--- config.mk ---
export PLATFORM = asap7
export DESIGN_NAME = irig_frame_accumulator_flat
export DESIGN_NICKNAME = d
export VERILOG_FILES = /design/src/rtl/irig_pkg.sv /design/src/rtl/irig_frame_accumulator_if.sv /design/src/rtl/irig_bcd_weight.sv /design/src/rtl/irig_frame_accumulator.sv /design/src/flat_wrapper.sv
export SDC_FILE = /design/constraint.sdc
export NUM_CORES = 1
export LEC_CHECK = 0
export BUFFER_PORTS_ARGS = -buffer_cell BUFx4_ASAP7_75t_R
export CAP_MARGIN = 25
export CORE_MARGIN = 0.5
export CORE_UTILIZATION = 51
export CORNER = WC
export DETAILED_ROUTE_END_ITERATION = 6
export GPL_TIMING_DRIVEN = 0
export PLACE_DENSITY = 0.7
export SETUP_SLACK_MARGIN = 20.0
export SYNTH_ARGS = -nofsm -noshare
export SYNTH_HDL_FRONTEND = slang
export SYNTH_SLANG_ARGS = --single-unit
--- constraint.sdc ---
# times in ps, capacitances in fF
create_clock -name clk -period 1110 [get_ports clk]
set_clock_uncertainty 15 [all_clocks]
set_input_delay 55.5 -clock clk [delete_from_list [all_inputs] [get_ports clk]]
set_output_delay 55.5 -clock clk [all_outputs]
set_load 2 [all_outputs]
--- src/rtl/irig_pkg.sv ---
// irig_pkg: shared constants, field limit table and FSM state type
// for the IRIG frame accumulator.
package irig_pkg;

    localparam int FLD_SEC  = 0;
    localparam int FLD_MIN  = 1;
    localparam int FLD_HOUR = 2;
    localparam int FLD_DAY  = 3;
    localparam int FLD_YEAR = 4;

    // Internal accumulator width (holds up to 3 BCD digits).
    localparam int ACC_W = 10;

    localparam int ERR_BCD   = 0;
    localparam int ERR_RANGE = 1;
    localparam int ERR_MALF  = 2;
    localparam int ERR_OVR   = 3;

    typedef enum logic [1:0] {
        IDLE  = 2'd0,
        ACCUM = 2'd1,
        CHECK = 2'd2
    } state_t;

    // Fields beyond the year have no limits apart from the width check.
    function automatic logic [ACC_W-1:0] fld_lo(input int idx);
        case (idx)
            FLD_DAY: fld_lo = ACC_W'(1);
            default: fld_lo = '0;
        endcase
    endfunction

    function automatic logic [ACC_W-1:0] fld_hi(input int idx);
        case (idx)
            FLD_SEC:  fld_hi = ACC_W'(59);
            FLD_MIN:  fld_hi = ACC_W'(59);
            FLD_HOUR: fld_hi = ACC_W'(23);
            FLD_DAY:  fld_hi = ACC_W'(366);
            FLD_YEAR: fld_hi = ACC_W'(99);
            default:  fld_hi = '1;
        endcase
    endfunction

endpackage

--- src/rtl/irig_frame_accumulator_if.sv ---
// irig_frame_accumulator_if: committed-timestamp drain handshake.
// master: ts_fields/ts_valid out, ts_ready in. slave: the consumer.
interface irig_frame_accumulator_if #(
    parameter int NUM_FIELDS = 5,
    parameter int FIELD_W    = 9
) ();
    logic [NUM_FIELDS*FIELD_W-1:0] ts_fields;
    logic                          ts_valid;
    logic                          ts_ready;

    modport master (
        output ts_fields,
        output ts_valid,
        input  ts_ready
    );

    modport slave (
        input  ts_fields,
        input  ts_valid,
        output ts_ready
    );
endinterface

--- src/rtl/irig_bcd_weight.sv ---
// irig_bcd_weight: maps (bit index, digit index) to its decimal weight
// and flags whether the digit index is legal for MAX_DIGITS.
// Ports: i_bit_idx, i_digit_idx in; o_weight, o_digit_ok out.
module irig_bcd_weight
    import irig_pkg::*;
#(
    parameter int MAX_DIGITS = 3
) (
    input  logic [1:0]       i_bit_idx,
    input  logic [1:0]       i_digit_idx,
    output logic [ACC_W-1:0] o_weight,
    output logic             o_digit_ok
);

    logic [ACC_W-1:0] w_base;

    always_comb begin
        w_base     = ACC_W'(1) << i_bit_idx;
        o_digit_ok = int'(i_digit_idx) < MAX_DIGITS;
        case (i_digit_idx)
            2'd0:    o_weight = w_base;
            2'd1:    o_weight = w_base * ACC_W'(10);
            2'd2:    o_weight = w_base * ACC_W'(100);
            default: o_weight = '0;
        endcase
    end

endmodule

--- src/rtl/irig_frame_accumulator.sv ---
// irig_frame_accumulator: accumulates weighted BCD bits into timestamp
// fields over one IRIG frame, checks them and commits atomically.
// Ports: clk, rst_n; frame_start/frame_end pulses; bit_valid, bcd_bit,
// bcd_bit_idx, bcd_digit_idx, field_sel bit bus; ts_if drain handshake
// (ts_fields, ts_valid, ts_ready); frame_err pulse and err_code.
module irig_frame_accumulator
    import irig_pkg::*;
#(
    parameter int NUM_FIELDS = 5,
    parameter int MAX_DIGITS = 3,
    parameter int FIELD_W    = 9,
    parameter int CHECK_EN   = 1
) (
    input  logic                  clk,
    input  logic                  rst_n,
    input  logic                  frame_start,
    input  logic                  frame_end,
    input  logic                  bit_valid,
    input  logic                  bcd_bit,
    input  logic [1:0]            bcd_bit_idx,
    input  logic [1:0]            bcd_digit_idx,
    input  logic [NUM_FIELDS-1:0] field_sel,
    irig_frame_accumulator_if.master ts_if,
    output logic                  frame_err,
    output logic [3:0]            err_code
);

    typedef logic [NUM_FIELDS-1:0][ACC_W-1:0]         acc_t;
    typedef logic [NUM_FIELDS-1:0][MAX_DIGITS-1:0][3:0] nib_t;

    state_t                        r_state;
    acc_t                          r_acc;
    nib_t                          r_nib;
    logic                          r_malf;
    acc_t                          r_snap_acc;
    nib_t                          r_snap_nib;
    logic                          r_snap_malf;
    logic                          r_restart;
    logic [NUM_FIELDS*FIELD_W-1:0] r_ts_fields;
    logic                          r_ts_valid;
    logic                          r_frame_err;
    logic [3:0]                    r_err_code;

    logic [ACC_W-1:0]              w_weight;
    logic                          w_digit_ok;
    logic                          w_sel_ok;
    logic                          w_in_frame;
    logic                          w_hit;
    logic                          w_malf_bit;
    acc_t                          w_acc_nxt;
    nib_t                          w_nib_nxt;
    logic [NUM_FIELDS-1:0]         w_fld_bcd;
    logic [NUM_FIELDS-1:0]         w_fld_rng;
    logic [3:0]                    w_err;
    logic [NUM_FIELDS*FIELD_W-1:0] w_fields;

    irig_bcd_weight #(
        .MAX_DIGITS (MAX_DIGITS)
    ) u_weight (
        .i_bit_idx   (bcd_bit_idx),
        .i_digit_idx (bcd_digit_idx),
        .o_weight    (w_weight),
        .o_digit_ok  (w_digit_ok)
    );

    // A bit coinciding with frame_start belongs to no frame.
    assign w_in_frame = (r_state == ACCUM) && bit_valid && !frame_start;
    assign w_sel_ok   = $onehot(field_sel);
    assign w_hit      = w_in_frame && w_sel_ok && w_digit_ok;
    assign w_malf_bit = w_in_frame && !(w_sel_ok && w_digit_ok);

    always_comb begin
        w_acc_nxt = r_acc;
        w_nib_nxt = r_nib;
        for (int f = 0; f < NUM_FIELDS; f++) begin
            if (w_hit && field_sel[f]) begin
                if (bcd_bit)
                    w_acc_nxt[f] = r_acc[f] + w_weight;
                for (int d = 0; d < MAX_DIGITS; d++)
                    if (int'(bcd_digit_idx) == d)
                        w_nib_nxt[f][d][bcd_bit_idx] = bcd_bit;
            end
        end
    end

    for (genvar f = 0; f < NUM_FIELDS; f++) begin : g_chk
        logic [MAX_DIGITS-1:0] w_bad;
        logic                  w_wide;
        logic                  w_lim;

        for (genvar d = 0; d < MAX_DIGITS; d++) begin : g_dig
            assign w_bad[d] = r_snap_nib[f][d][3]
                            & (r_snap_nib[f][d][2] | r_snap_nib[f][d][1]);
        end

        assign w_wide = int'(r_snap_acc[f]) >= (1 << FIELD_W);

        if (CHECK_EN != 0) begin : g_lim
            assign w_lim = (r_snap_acc[f] < fld_lo(f))
                         || (r_snap_acc[f] > fld_hi(f));
        end else begin : g_nolim
            assign w_lim = 1'b0;
        end

        assign w_fld_bcd[f] = |w_bad;
        assign w_fld_rng[f] = w_wide | w_lim;
    end

    always_comb begin
        w_err            = '0;
        w_err[ERR_BCD]   = |w_fld_bcd;
        w_err[ERR_RANGE] = |w_fld_rng;
        w_err[ERR_MALF]  = r_snap_malf;
    end

    always_comb begin
        w_fields = '0;
        for (int f = 0; f < NUM_FIELDS; f++)
            w_fields[f*FIELD_W +: FIELD_W] = FIELD_W'(r_snap_acc[f]);
    end

    always_ff @(posedge clk or negedge rst_n) begin
        if (!rst_n) begin
            r_state     <= IDLE;
            r_acc       <= '0;
            r_nib       <= '0;
            r_malf      <= 1'b0;
            r_snap_acc  <= '0;
            r_snap_nib  <= '0;
            r_snap_malf <= 1'b0;
            r_restart   <= 1'b0;
            r_ts_fields <= '0;
            r_ts_valid  <= 1'b0;
            r_frame_err <= 1'b0;
            r_err_code  <= '0;
        end else begin
            r_frame_err <= 1'b0;

            if (r_ts_valid && ts_if.ts_ready)
                r_ts_valid <= 1'b0;

            if (frame_start) begin
                r_acc  <= '0;
                r_nib  <= '0;
                r_malf <= 1'b0;
            end else if (r_state == ACCUM) begin
                r_acc  <= w_acc_nxt;
                r_nib  <= w_nib_nxt;
                r_malf <= r_malf | w_malf_bit;
            end

            case (r_state)
                IDLE: begin
                    if (frame_start)
                        r_state <= ACCUM;
                end
                ACCUM: begin
                    if (frame_end) begin
                        r_snap_acc  <= w_acc_nxt;
                        r_snap_nib  <= w_nib_nxt;
                        r_snap_malf <= r_malf | w_malf_bit;
                        r_restart   <= frame_start;
                        r_state     <= CHECK;
                    end
                end
                CHECK: begin
                    r_restart <= 1'b0;
                    r_state   <= (r_restart || frame_start) ? ACCUM : IDLE;
                    if (|w_err) begin
                        r_frame_err <= 1'b1;
                        r_err_code  <= w_err;
                    end else begin
                        // Unconsumed frame gets overwritten: flag overrun.
                        r_ts_fields <= w_fields;
                        r_ts_valid  <= 1'b1;
                        r_err_code  <= '0;
                        r_err_code[ERR_OVR] <= r_ts_valid && !ts_if.ts_ready;
                    end
                end
                default: r_state <= IDLE;
            endcase
        end
    end

    assign ts_if.ts_fields = r_ts_fields;
    assign ts_if.ts_valid  = r_ts_valid;
    assign frame_err       = r_frame_err;
    assign err_code        = r_err_code;

endmodule

--- src/flat_wrapper.sv ---
// flat-port wrapper written by rule: the top's interface ports become plain ports
module irig_frame_accumulator_flat import irig_pkg::*;
#(
    parameter int NUM_FIELDS = 5,
    parameter int MAX_DIGITS = 3,
    parameter int FIELD_W    = 9,
    parameter int CHECK_EN   = 1
)
  (clk, rst_n, frame_start, frame_end, bit_valid, bcd_bit, bcd_bit_idx, bcd_digit_idx, field_sel, frame_err, err_code, ts_if_ts_fields, ts_if_ts_valid, ts_if_ts_ready);
  irig_frame_accumulator_if #(.NUM_FIELDS(NUM_FIELDS), .FIELD_W(FIELD_W)) ts_if_i ();
  input  logic clk;
  input  logic rst_n;
  input  logic frame_start;
  input  logic frame_end;
  input  logic bit_valid;
  input  logic bcd_bit;
  input  logic [1:0] bcd_bit_idx;
  input  logic [1:0] bcd_digit_idx;
  input  logic [NUM_FIELDS-1:0] field_sel;
  output logic frame_err;
  output logic [3:0] err_code;
  output wire logic [$bits(ts_if_i.ts_fields)-1:0] ts_if_ts_fields;
  output wire logic [$bits(ts_if_i.ts_valid)-1:0] ts_if_ts_valid;
  input wire logic [$bits(ts_if_i.ts_ready)-1:0] ts_if_ts_ready;
  assign ts_if_ts_fields = ts_if_i.ts_fields;
  assign ts_if_ts_valid = ts_if_i.ts_valid;
  assign ts_if_i.ts_ready = ts_if_ts_ready;
  irig_frame_accumulator #(.NUM_FIELDS(NUM_FIELDS), .MAX_DIGITS(MAX_DIGITS), .FIELD_W(FIELD_W), .CHECK_EN(CHECK_EN)) u_core (.clk(clk), .rst_n(rst_n), .frame_start(frame_start), .frame_end(frame_end), .bit_valid(bit_valid), .bcd_bit(bcd_bit), .bcd_bit_idx(bcd_bit_idx), .bcd_digit_idx(bcd_digit_idx), .field_sel(field_sel), .ts_if(ts_if_i), .frame_err(frame_err), .err_code(err_code));
endmodule
==> results of run 1 <==
-- metal layers --
layer / wire [um] / up-vias
M7: 0 / -
M5: 85 / 2
M2: 1870 / 8532
M6: 0 / 0
M3: 2380 / 1193
M4: 707 / 104
M1: - / 5325
-- area by class of cell --
class                      count  share of cell area [%]
inverter                     114                    2.08
clock buffer                  47                    3.24
tap                          148                    1.78
clock inverter                 4                   0.126
tie                          246                    4.44
buffer                        93                    3.01
multi-input combinational   1004                    43.0
sequential                   246                    38.5
timing repair buffer          91                    3.83
-- worst max-delay path, stage by stage --
cell and delay (ps):
BUFx4 35, BUFx3 49, BUFx2 63, XNOR2x2 64, OR3x1 98, FAx1 78
INVx1 32, AO32x1 58, NAND2x1 31, FAx1 30, INVx1 39, MAJx2 51
AOI221x1 27, OR3x1 51, XNOR2x2 42, NAND2x1 23, XNOR2x2 63, AOI21x1 19
-- power groups by stage --
stage / sequential, mW / clock, mW / combinational (mW)
6_report: 0.213 / 0.181 / 0.138
5_1_grt: 0.215 / 0.190 / 0.144
4_1_cts: 0.213 / 0.183 / 0.137
3_5_place_dp: 0.216 / 0 / 0.135
3_3_place_gp: 0.216 / 0 / 0.133
2_1_floorplan: 0.211 / 0 / 0.112
-- state kept, by name, summed over array words and instances (netlist names), 2 cells and up --
signal,cells
u_core.ts_if.ts_fields,45
u_core.err_code,4
u_core.r_acc,50
u_core.r_snap_acc,50
u_core.r_state,2
u_core.r_snap_nib,45
u_core.r_nib,45
-- path summary, 6_finish.rpt --
path	start	end	depth (start not counted)
min in group asynchronous	rst_n	u_core.r_nib[49]$_DFFE_PN0P_	5
hold / removal	bcd_bit	u_core.r_nib[17]$_DFFE_PN0P_	4
setup / recovery	bcd_digit_idx[0]	u_core.r_snap_acc[18]$_DFFE_PN0P_	18
max in group asynchronous	rst_n	u_core.ts_if.ts_fields[13]$_DFFE_PN0P_	6
hold reg to reg	u_core.r_malf$_DFFE_PN0P_	u_core.r_malf$_DFFE_PN0P_	1
setup reg to reg	u_core.r_acc[10]$_DFFE_PN0P_	u_core.r_snap_acc[18]$_DFFE_PN0P_	14
-- cells in the mapped netlist (13+ instances only) --
master / n / area [sq um]
OR4x1: 13 / 1.33
NOR2x1: 57 / 4.99
OR3x1: 75 / 6.56
NAND2x1: 167 / 14.6
XNOR2x2: 57 / 9.14
DFFASRHQNx1: 246 / 93.3
AND4x1: 17 / 1.74
OAI21x1: 23 / 2.68
AOI21x1: 43 / 5.02
AND2x2: 131 / 11.5
OR2x2: 19 / 1.66
OA211x2: 24 / 2.80
AO21x1: 108 / 9.45
AND3x1: 48 / 4.20
INVx1: 113 / 4.94
BUFx2: 81 / 5.90
OA21x2: 129 / 13.2
-- kinds of logic (layout without fill, tap and decap cells) --
group | count (synthesis) | after routing
AO/OA/AOI/OAI | 375 | 375
XOR/XNOR | 67 | 67
adder cells (fa/ha/maj) | 24 | 24
buffers and inverters | 207 | 349
flip-flops | 246 | 246
other | 1 | 246
AND/OR/NAND/NOR | 538 | 538
-- cell usage in the layout, fill, tap and decap left out, drive strengths merged, types with 4 or more instances in the layout --
cell / Yosys / routed
AND2: 132 / 132
AND3: 48 / 48
AND4: 17 / 17
AND5: 4 / 4
AO21: 108 / 108
AO31: 11 / 11
AO32: 7 / 7
AOI21: 43 / 43
AOI221: 6 / 6
BUF: 93 / 231
DFFASRHQN: 246 / 246
FA: 12 / 12
INV: 114 / 118
MAJ: 12 / 12
NAND2: 167 / 167
NOR2: 58 / 58
OA21: 129 / 129
OA211: 24 / 24
OA22: 7 / 7
OAI21: 23 / 23
OAI22: 4 / 4
OR2: 19 / 19
OR3: 75 / 75
OR4: 13 / 13
TIEHI: 1 / 246
XNOR2: 58 / 58
XOR2: 9 / 9
-- repair_timing --
action | in CTS | in global routing
endpoints found under the setup margin | 0 | 0
hold buffers | 30 | 1
endpoints found under the hold margin | 286 | 2
==> reports/summary.txt, run 1 <==
run status: complete, no violations
share of cells above drive strength 1: 34.6%
post-CTS setup buffer count: 0
Synth cell types: 43
Pwr Total: 0.533 mW
number of global-route vias before repair: 12,831
Yosys Warn Count: 1
CP required: 1212 ps
Fillers: 2,151
Post-DRT Antenna Nets: 0
DP Worst Slack: 155 ps
Sw Ratio: 31.5%
area of the multi-input gates: 104 sq um
Final setup viols: 0
Lkg Pwr: 2740 nW
Hold Slack: 4.66 ps
height of the die: 21.3 um
fmax: 1230 MHz
sequential element share of the synthesized area: 44.4%
Clock Power Share: 34.0%
Worst-path clk slew: 23 ps
Setup crit start kind: input port
Ports: 67
RD Place Congestion: 0.604
Initial DRC Count: 319
busiest grt layer: M2
simple-gate portion of the synthesized area: 22.9%
Detail Placement HPWL: 3750 um
Mapped Area: 210 sq um
CP Class: input port to flop
Primary FF master, synth: DFFASRHQNx1
clock tree from TritonCTS: built
via count: 15,156
1st-pass router iterations: 4
Die X: 21.3 um
area share of fa/ha/maj cells after synthesis: 1.92%
drt wl/cell: 2.53 um
post-synthesis xor/xnor area fraction: 5.13%
H-tree depth: 1
P_int: 0.362 mW
Async SR Flop Fraction: 100%
Initial Util: 52.0%
WL final: 5050 um
total grt overflow: 0
pins over their slew limit: 0
clock sinks: 246
M4 Use GR: 3.43%
DR vias/cell: 7.60
Worst setup EP type: flop
M2 Resource Use GR: 34.7%
WP data arrival: 916 ps
largest family of logic cells by synthesized area: simple AND/OR/NAND/NOR gates
Final period util: 73.4%
largest net degree at the start of global routing: 86
Antenna Cells: 0
slew margin rel.: 45.4%
DR DRC count: 0
Max-Cap Viols: 0
Placed Area: 232 sq um
VDD IR max: 0.954 mV
Final Instance Area: 242 sq um
Die Area: 453 sq um
Buffers on Ports: 58
RSZ-0062 raised after global routing: no
placed cells: 1,911
PwrDens: 2200 nW/um^2
r2r setup slk: 391 ps
worst skew pair latency: 158 ps
M3 GRT Util: 25.9%
nets: 1,855
FF+latch area: 93.3 sq um
Flop pwr share: 40.1%
HP Class: input port to flop
Final Core Density: 60.1%
Compound-Gate Fraction of Synth Area: 19.7%
Clock Path Buffers: 3
final hold viol count: 0
Synth Instances: 1,458
final setup margin: 296 ps
core area: 404 sq um
Crit Path Max Fanout: 10
Yosys reg bits: 246
setup tns final: 0 ps
Area growth syn-to-layout: 15.5%
combinational share of power: 25.9%
syn_area_per_cell: 0.144 sq um
TritonCTS Buffers: 31
sw power: 0.168 mW
first-pass GRT wire length: 7540 um
Finished Layout Cells: 1,993
floorplan row count: 74
GRT Total Usage: 13.3%
root buffer cell: BUFx4
Worst-Margin Slew: 175 ps
clock period minus worst slack: 814 ps
Note: power is estimated with default switching activity, not from simulation.
==> inputs of run 2 (changes only) <==
--- a/config.mk
+++ b/config.mk
@@ -5,6 +5,7 @@
 export SDC_FILE = /design/constraint.sdc
 export NUM_CORES = 1
 export LEC_CHECK = 0
+export ABC_AREA = 1
 export BUFFER_PORTS_ARGS = -buffer_cell BUFx4_ASAP7_75t_R
 export CAP_MARGIN = 25
 export CORE_MARGIN = 0.5
==> constraint.sdc (replaced) <==
# times in ps, capacitances in fF
create_clock -name clk -period 845 [get_ports clk]
set_clock_uncertainty 15 [all_clocks]
set_input_delay 42.25 -clock clk [delete_from_list [all_inputs] [get_ports clk]]
set_output_delay 42.25 -clock clk [all_outputs]
set_load 2 [all_outputs]
==> reports/summary.txt, run 2 <==
run status: finished, violations left
violated checks: max-slew violations
CP required: 948 ps (-264 ps)
clock sinks: 246 (unchanged)
Final period util: 79.1%
Synth top cells by count: 247 x NOR2x1, 246 x DFFASRHQNx1, 235 x INVx1
floorplan row count: 75 (+1.4%)
syn_area_per_cell: 0.137 sq um (-5.0%)
Yosys Warn Count: 1 (unchanged)
H-tree depth: 1 (unchanged)
Sw Ratio: 33.0% (+1.5 points)
Setup crit start kind: input port
Buf/Inv on CP: 4 (-1)
ranking of synthesized cells by area: DFFASRHQNx1 44%, NOR2x1 10%, AO21x1 5.8%, NAND2x1 5.5%, INVx1 4.9%
Clock Path Buffers: 3 (unchanged)
drt wl/cell: 2.17 um (-15%)
crit-path cells: BUFx2, BUFx4, XOR2x2, FAx1, FAx1, NOR3x1, AND2x2, AND3x1, BUFx3, AND3x1, INVx1, AO21x1, OA22x2, NOR2x1, AO21x1
root buffer cell: BUFx4
share of cells above drive strength 1: 21.9% (-13 points)
clock period minus worst slack: 668 ps
number of global-route vias before repair: 13,125 (+2.3%)
DR DRC count: 0 (unchanged)
Die X: 21.3 um (+0.19%)
WP data arrival: 771 ps (-145 ps)
RSZ-0062 raised after global routing: no
Mapped Area: 211 sq um (+0.39%)
Worst-path clk slew: 24 ps (about the same)
DR vias/cell: 6.88 (-9.6%)
P_int: 0.396 mW (+9.2%)
Flop pwr share: 35.3% (-4.8 points)
CP Class: input port to flop
Antenna Cells: 0 (unchanged)
GRT Total Usage: 12.1% (-1.2 points)
WL final: 4520 um (-11%)
height of the die: 21.3 um (+0.19%)
slew margin rel.: -6.17% (-52 points)
Ports: 67 (unchanged)
CP max-delay cell: FAx1
VDD IR max: 1.32 mV (+39%)
critical path's top delay family: simple AND/OR/NAND/NOR gates
clock tree from TritonCTS: built
Worst setup EP type: flop
Lkg Pwr: 2730 nW (-0.38%)
worst skew pair latency: 156 ps (-2 ps)
Initial Util: 51.4% (-0.63 points)
Primary FF master, synth: DFFASRHQNx1
via count: 14,352 (-5.3%)
total grt overflow: 0 (unchanged)
PwrDens: 2430 nW/um^2 (+11%)
Area growth syn-to-layout: 16.0%
core area: 410 sq um (+1.6%)
sw power: 0.197 mW (+17%)
setup tns final: 0 ps (unchanged)
combinational share of power: 24.1% (-1.8 points)
Crit Path Max Fanout: 10 (unchanged)
Detail Placement HPWL: 3390 um (-9.7%)
Synth Instances: 1,541 (+5.7%)
sequential element share of the synthesized area: 44.3% (-0.17 points)
most numerous cell in the Yosys netlist: NOR2x1
Die Area: 455 sq um (+0.38%)
pins over their slew limit: 33 (+33)
placed cells: 1,998 (+4.6%)
Finished Layout Cells: 2,087 (+4.7%)
Async SR Flop Fraction: 100% (unchanged)
fmax: 1500 MHz
Post-DRT Antenna Nets: 0 (unchanged)
TritonCTS Buffers: 31 (unchanged)
Largest regs: u_core.r_acc (50), u_core.r_snap_acc (50)
final hold viol count: 0 (unchanged)
top-area cell type share of the netlist area: 44.3% (-0.17 points)
most common cell after layout, fill and taps aside: NOR2x1
Synth cell types: 41 (-4.7%)
Buffers on Ports: 59 (+1.7%)
Worst-Margin Slew: 340 ps (+165 ps)
nets: 1,944 (+4.8%)
Yosys reg bits: 246 (unchanged)
Clock Power Share: 40.6% (+6.6 points)
Synth area leader: DFFASRHQNx1
leading cell types in the layout, fill and taps excluded: 247 x NOR2x1, 246 x DFFASRHQNx1, 246 x TIEHIx1
CP max stage delay: 92 ps (-6 ps)
largest net degree at the start of global routing: 90 (+4.7%)
HP Class: input port to flop
Final setup viols: 0 (unchanged)
first-pass GRT wire length: 7000 um (-7.2%)
RD Place Congestion: 0.588 (-2.6%)
1st-pass router iterations: 4 (unchanged)
Max-Cap Viols: 0 (unchanged)
Initial DRC Count: 318 (-0.31%)
==> run 2: path summary, 6_finish.rpt <==
kind	startpoint	to	slack [ps]	cells after the start
max	field_sel[1]	u_core.r_snap_acc[32]$_DFFE_PN0P_	177	15
min	frame_start	u_core.r_nib[23]$_DFFE_PN0P_	7	4
max reg2reg	u_core.r_state[0]$_DFFE_PN0P_	u_core.r_snap_acc[32]$_DFFE_PN0P_	201	10
min reg2reg	u_core.ts_if.ts_fields[9]$_DFFE_PN0P_	u_core.ts_if.ts_fields[9]$_DFFE_PN0P_	67	1
max in group asynchronous	rst_n	u_core.r_snap_nib[38]$_DFFE_PN0P_	586	8
min in group asynchronous	rst_n	u_core.r_snap_acc[20]$_DFFE_PN0P_	27	7
==> run 2: layout make-up <==
cell class / count / area [sq um]
Inverter: 241 / 10.7
Clock buffer: 51 / 8.15
Tap cell: 150 / 4.37
Fill cell: 2239 / 166
Clock inverter: 3 / 0.262
Sequential cell: 246 / 93.3
Timing Repair Buffer: 97 / 10.1
Tie cell: 246 / 10.8
Buffer: 67 / 5.90
Multi-Input combinational cell: 986 / 101
==> run 2: power groups by stage <==
stage	logic [mW]	clock network, mW	registers, mW
floorplan	0.112	0	0.211
global placement	0.138	0	0.214
detailed placement	0.140	0	0.214
CTS	0.143	0.244	0.210
global route	0.151	0.254	0.211
finish	0.144	0.241	0.210
==> run 2: worst min-delay path, cell delays in order <==
cell and delay (ps):
BUFx2 19, BUFx2 43, BUFx2 64, NOR2x1 28
==> run 2: repair_timing <==
action,4_1_cts,5_1_grt
endpoints found under the hold margin,282,13
setup buffers,0,0
hold buffers,34,1
endpoints found under the setup margin,0,0
==> run 2: layer usage <==
layer,vias to the layer above,wire length (um),global-route usage (%),part of all wire [%]
M1,5299,-,-,-
M2,8170,1660,29.4,37
M3,789,2280,25.3,50
M4,92,464,2.45,10
M5,2,110,2.09,2.4
M6,0,0,0,0
M7,-,0,0,0
==> run 2: stage by stage <==
stage / hold WS, ps / setup slack [ps] / utilization, % / power [mW] / instance area, sq um
finish: 6.74 / 177 / 59.6 / 0.595 / 244
global route: 0.00468 / 161 / 59.6 / 0.616 / 244
CTS: 2.51 / 190 / 59.6 / 0.597 / 244
detailed placement: 63.4 / 54.8 / 56.9 / 0.354 / 233
global placement: 66.8 / 59.6 / 56.5 / 0.351 / 232
floorplan: -0.998 / 158 / - / 0.324 / 221
==> run 2: cells by family (layout without fill, tap and decap cells) <==
family	Yosys count	in the layout	synth area share (%)
AOI/OAI and AO/OA	355	355	17.5
xor gates and xnor gates	41	41	3.13
adders and majority gates	23	23	1.85
buffers and inverters	308	459	7.89
DFF	246	246	44.3
other	1	246	0.0208
and+or+nand+nor	567	567	25.3
==> inputs of run 3 (changes only) <==
--- a/config.mk
+++ b/config.mk
@@ -13,7 +13,7 @@
 export CORNER = WC
 export DETAILED_ROUTE_END_ITERATION = 6
 export GPL_TIMING_DRIVEN = 0
-export PLACE_DENSITY = 0.7
+export PLACE_DENSITY = 0.73
 export SETUP_SLACK_MARGIN = 20.0
 export SYNTH_ARGS = -nofsm -noshare
 export SYNTH_HDL_FRONTEND = slang
==> constraint.sdc (replaced) <==
# times in ps, capacitances in fF
create_clock -name clk -period 602 [get_ports clk]
set_clock_uncertainty 15 [all_clocks]
set_input_delay 30.1 -clock clk [delete_from_list [all_inputs] [get_ports clk]]
set_output_delay 30.1 -clock clk [all_outputs]
set_load 2 [all_outputs]
==> reports/summary.txt, run 3 (synthesized netlist as in run 2, its figures left out) <==
run status: complete, no violations
slew margin rel.: 33.5% (+40 points)
FF-to-FF path depth: 11 (+1)
pins over their slew limit: 0 (-100%)
Initial DRC Count: 220 (-31%)
Sw Ratio: 33.4% (+0.31 points)
Worst-Margin Slew: 213 ps (-127 ps)
CP required: 703 ps (-245 ps)
Die Area: 455 sq um (unchanged)
Crit Path Max Fanout: 8 (-2)
Max-Cap Viols: 0 (unchanged)
HP Class: input port to flop
critical hold path startpoint: frame_end
Final setup viols: 0 (unchanged)
CP Class: input port to flop
core area: 410 sq um (unchanged)
nets: 1,964 (+1.0%)
total grt overflow: 0 (unchanged)
Initial Util: 51.4% (unchanged)
Buffers on Ports: 59 (unchanged)
Detail Placement HPWL: 3380 um (-0.25%)
WL final: 4540 um (+0.49%)
r2r setup slk: 30 ps (-170 ps)
clock tree from TritonCTS: built
drt wl/cell: 2.16 um (-0.37%)
share of cells above drive strength 1: 23.7% (+1.8 points)
Clock Power Share: 39.2% (-1.4 points)
floorplan row count: 75 (unchanged)
setup tns final: 0 ps (unchanged)
RD Place Congestion: 0.588 (about the same)
combinational share of power: 25.0% (+0.9 points)
TritonCTS Buffers: 31 (unchanged)
Area growth syn-to-layout: 17.7%
H-tree depth: 1 (unchanged)
worst skew pair latency: 157 ps (about the same)
Ports: 67 (unchanged)
P_int: 0.545 mW (+38%)
GRT Total Usage: 12.1% (about the same)
Die X: 21.3 um (unchanged)
height of the die: 21.3 um (unchanged)
DR DRC count: 0 (unchanged)
clock sinks: 246 (unchanged)
Final period util: 95.5%
RSZ-0062 raised after global routing: no
Worst setup EP type: flop
Finished Layout Cells: 2,105 (+0.86%)
Hold Path Depth: 5 (+1)
largest net degree at the start of global routing: 87 (-3.3%)
via count: 14,421 (+0.48%)
Setup crit start kind: input port
WP data arrival: 676 ps (-95 ps)
Crit Reg-Reg Startpoint: u_core.r_acc[30]$_DFFE_PN0P_
sw power: 0.274 mW (+39%)
Reg-to-Reg End: u_core.r_snap_acc[36]$_DFFE_PN0P_
final hold viol count: 0 (unchanged)
DR vias/cell: 6.85 (-0.38%)
Lkg Pwr: 2850 nW (+4.4%)
1st-pass router iterations: 3 (-1)
placed cells: 1,997 (-0.050%)
fmax: 1740 MHz
first-pass GRT wire length: 6960 um (-0.50%)
clock period minus worst slack: 575 ps
Pwr Total: 0.821 mW (+38%)
root buffer cell: BUFx4
leading cell types in the layout, fill and taps excluded: 246 x DFFASRHQNx1, 246 x TIEHIx1, 240 x NOR2x1
Worst-path clk slew: 23 ps (about the same)
Hold EP: u_core.r_snap_acc[36]$_DFFE_PN0P_
Clock Path Buffers: 3 (unchanged)
Antenna Cells: 0 (unchanged)
Post-DRT Antenna Nets: 0 (unchanged)
number of global-route vias before repair: 13,265 (+1.1%)
VDD IR max: 1.42 mV (+7.1%)
PwrDens: 3310 nW/um^2 (+36%)
Flop pwr share: 35.8% (+0.5 points)
Largest regs: u_core.r_acc (50), u_core.r_snap_acc (50)
run 3: cell types whose count changed in the layout (fill, tap and decap cells not counted), moves of 3 or more:
| cell | delta |
|---|---|
| AND2x4 | +4 |
| BUFx3 | +5 |
| NOR2x2 | +7 |
| BUFx12f | +7 |
| AND3x2 | +3 |
| BUFx8 | -8 |
| AND3x1 | -8 |
| BUFx10 | +3 |
| AND2x2 | -4 |
| BUFx2 | +12 |
| NOR2x1 | -7 |
| INVx2 | +3 |
| INVx1 | -6 |
| AND3x4 | +5 |
run 3: worst max path at each step:
stage / start / endpoint / slack (ps) / depth (start not counted)
finish: bcd_bit_idx[0] / u_core.r_snap_acc[28]$_DFFE_PN0P_ / 27 / 15
global route: u_core.r_acc[30]$_DFFE_PN0P_ / u_core.r_snap_acc[36]$_DFFE_PN0P_ / 17 / 11
CTS: u_core.r_snap_nib[18]$_DFFE_PN0P_ / u_core.ts_if.ts_fields[28]$_DFFE_PN0P_ / 23 / 10
detailed placement: bcd_digit_idx[1] / u_core.r_snap_acc[48]$_DFFE_PN0P_ / -129 / 14
global placement: bcd_digit_idx[1] / u_core.r_snap_acc[48]$_DFFE_PN0P_ / -129 / 14
floorplan: bcd_bit_idx[0] / u_core.r_snap_acc[48]$_DFFE_PN0P_ / -6 / 15
run 3: cell type report:
class / count / area [sq um]
Timing Repair Buffer: 117 / 11.2
Fill cell: 2197 / 162
Buffer: 67 / 7.45
Inverter: 241 / 10.9
Tie cell: 246 / 10.8
Clock buffer: 51 / 7.73
Clock inverter: 1 / 0.117
Sequential cell: 246 / 93.3
Multi-Input combinational cell: 986 / 102
Tap cell: 150 / 4.37
run 3: per-stage QoR:
step | hold WS (ps) | area [sq um] | util, % | worst slack [ps]
2_1_floorplan | -13.1 | 224 | - | -6.46
3_5_place_dp | 32.4 | 236 | 57.5 | -129
5_1_grt | 0.501 | 248 | 60.5 | 16.6
6_report | 6.87 | 248 | 60.5 | 26.9
4_1_cts | 0.959 | 247 | 60.3 | 22.9
3_3_place_gp | 66.9 | 235 | 57.2 | -129
run 3: critical path, stage by stage:
cell	delay [ps]
BUFx2	29
BUFx12f	31
INVx8	16
NOR2x2	19
AND2x4	42
AOI21x1	94
FAx1	87
MAJx2	71
FAx1	57
INVx1	27
AND3x2	37
OAI21x1	20
XOR2x2	43
AO21x1	41
AOI21x1	20
run 3: repair_timing:
item,in CTS,in global routing
hold buffers,46,4
endpoints found under the hold margin,323,4
setup buffers,1,5
pin swaps,1,3
endpoints found under the setup margin,10,24
run 3: power groups by stage:
| stage | sequential [mW] | clock [mW] | combinational (mW) |
|---|---|---|---|
| global route | 0.295 | 0.341 | 0.215 |
| global placement | 0.299 | 0 | 0.195 |
| finish | 0.294 | 0.322 | 0.205 |
| floorplan | 0.296 | 0 | 0.159 |
| CTS | 0.294 | 0.326 | 0.204 |
| detailed placement | 0.299 | 0 | 0.198 |
run 3: metal layers:
layer / vias to the layer above / global-route usage [%] / routed length, um
M7: - / 0 / 0
M6: 0 / 0 / 0
M5: 0 / 1.89 / 84
M4: 81 / 2.40 / 507
M3: 830 / 25.8 / 2320
M2: 8172 / 29.1 / 1630
M1: 5338 / - / -
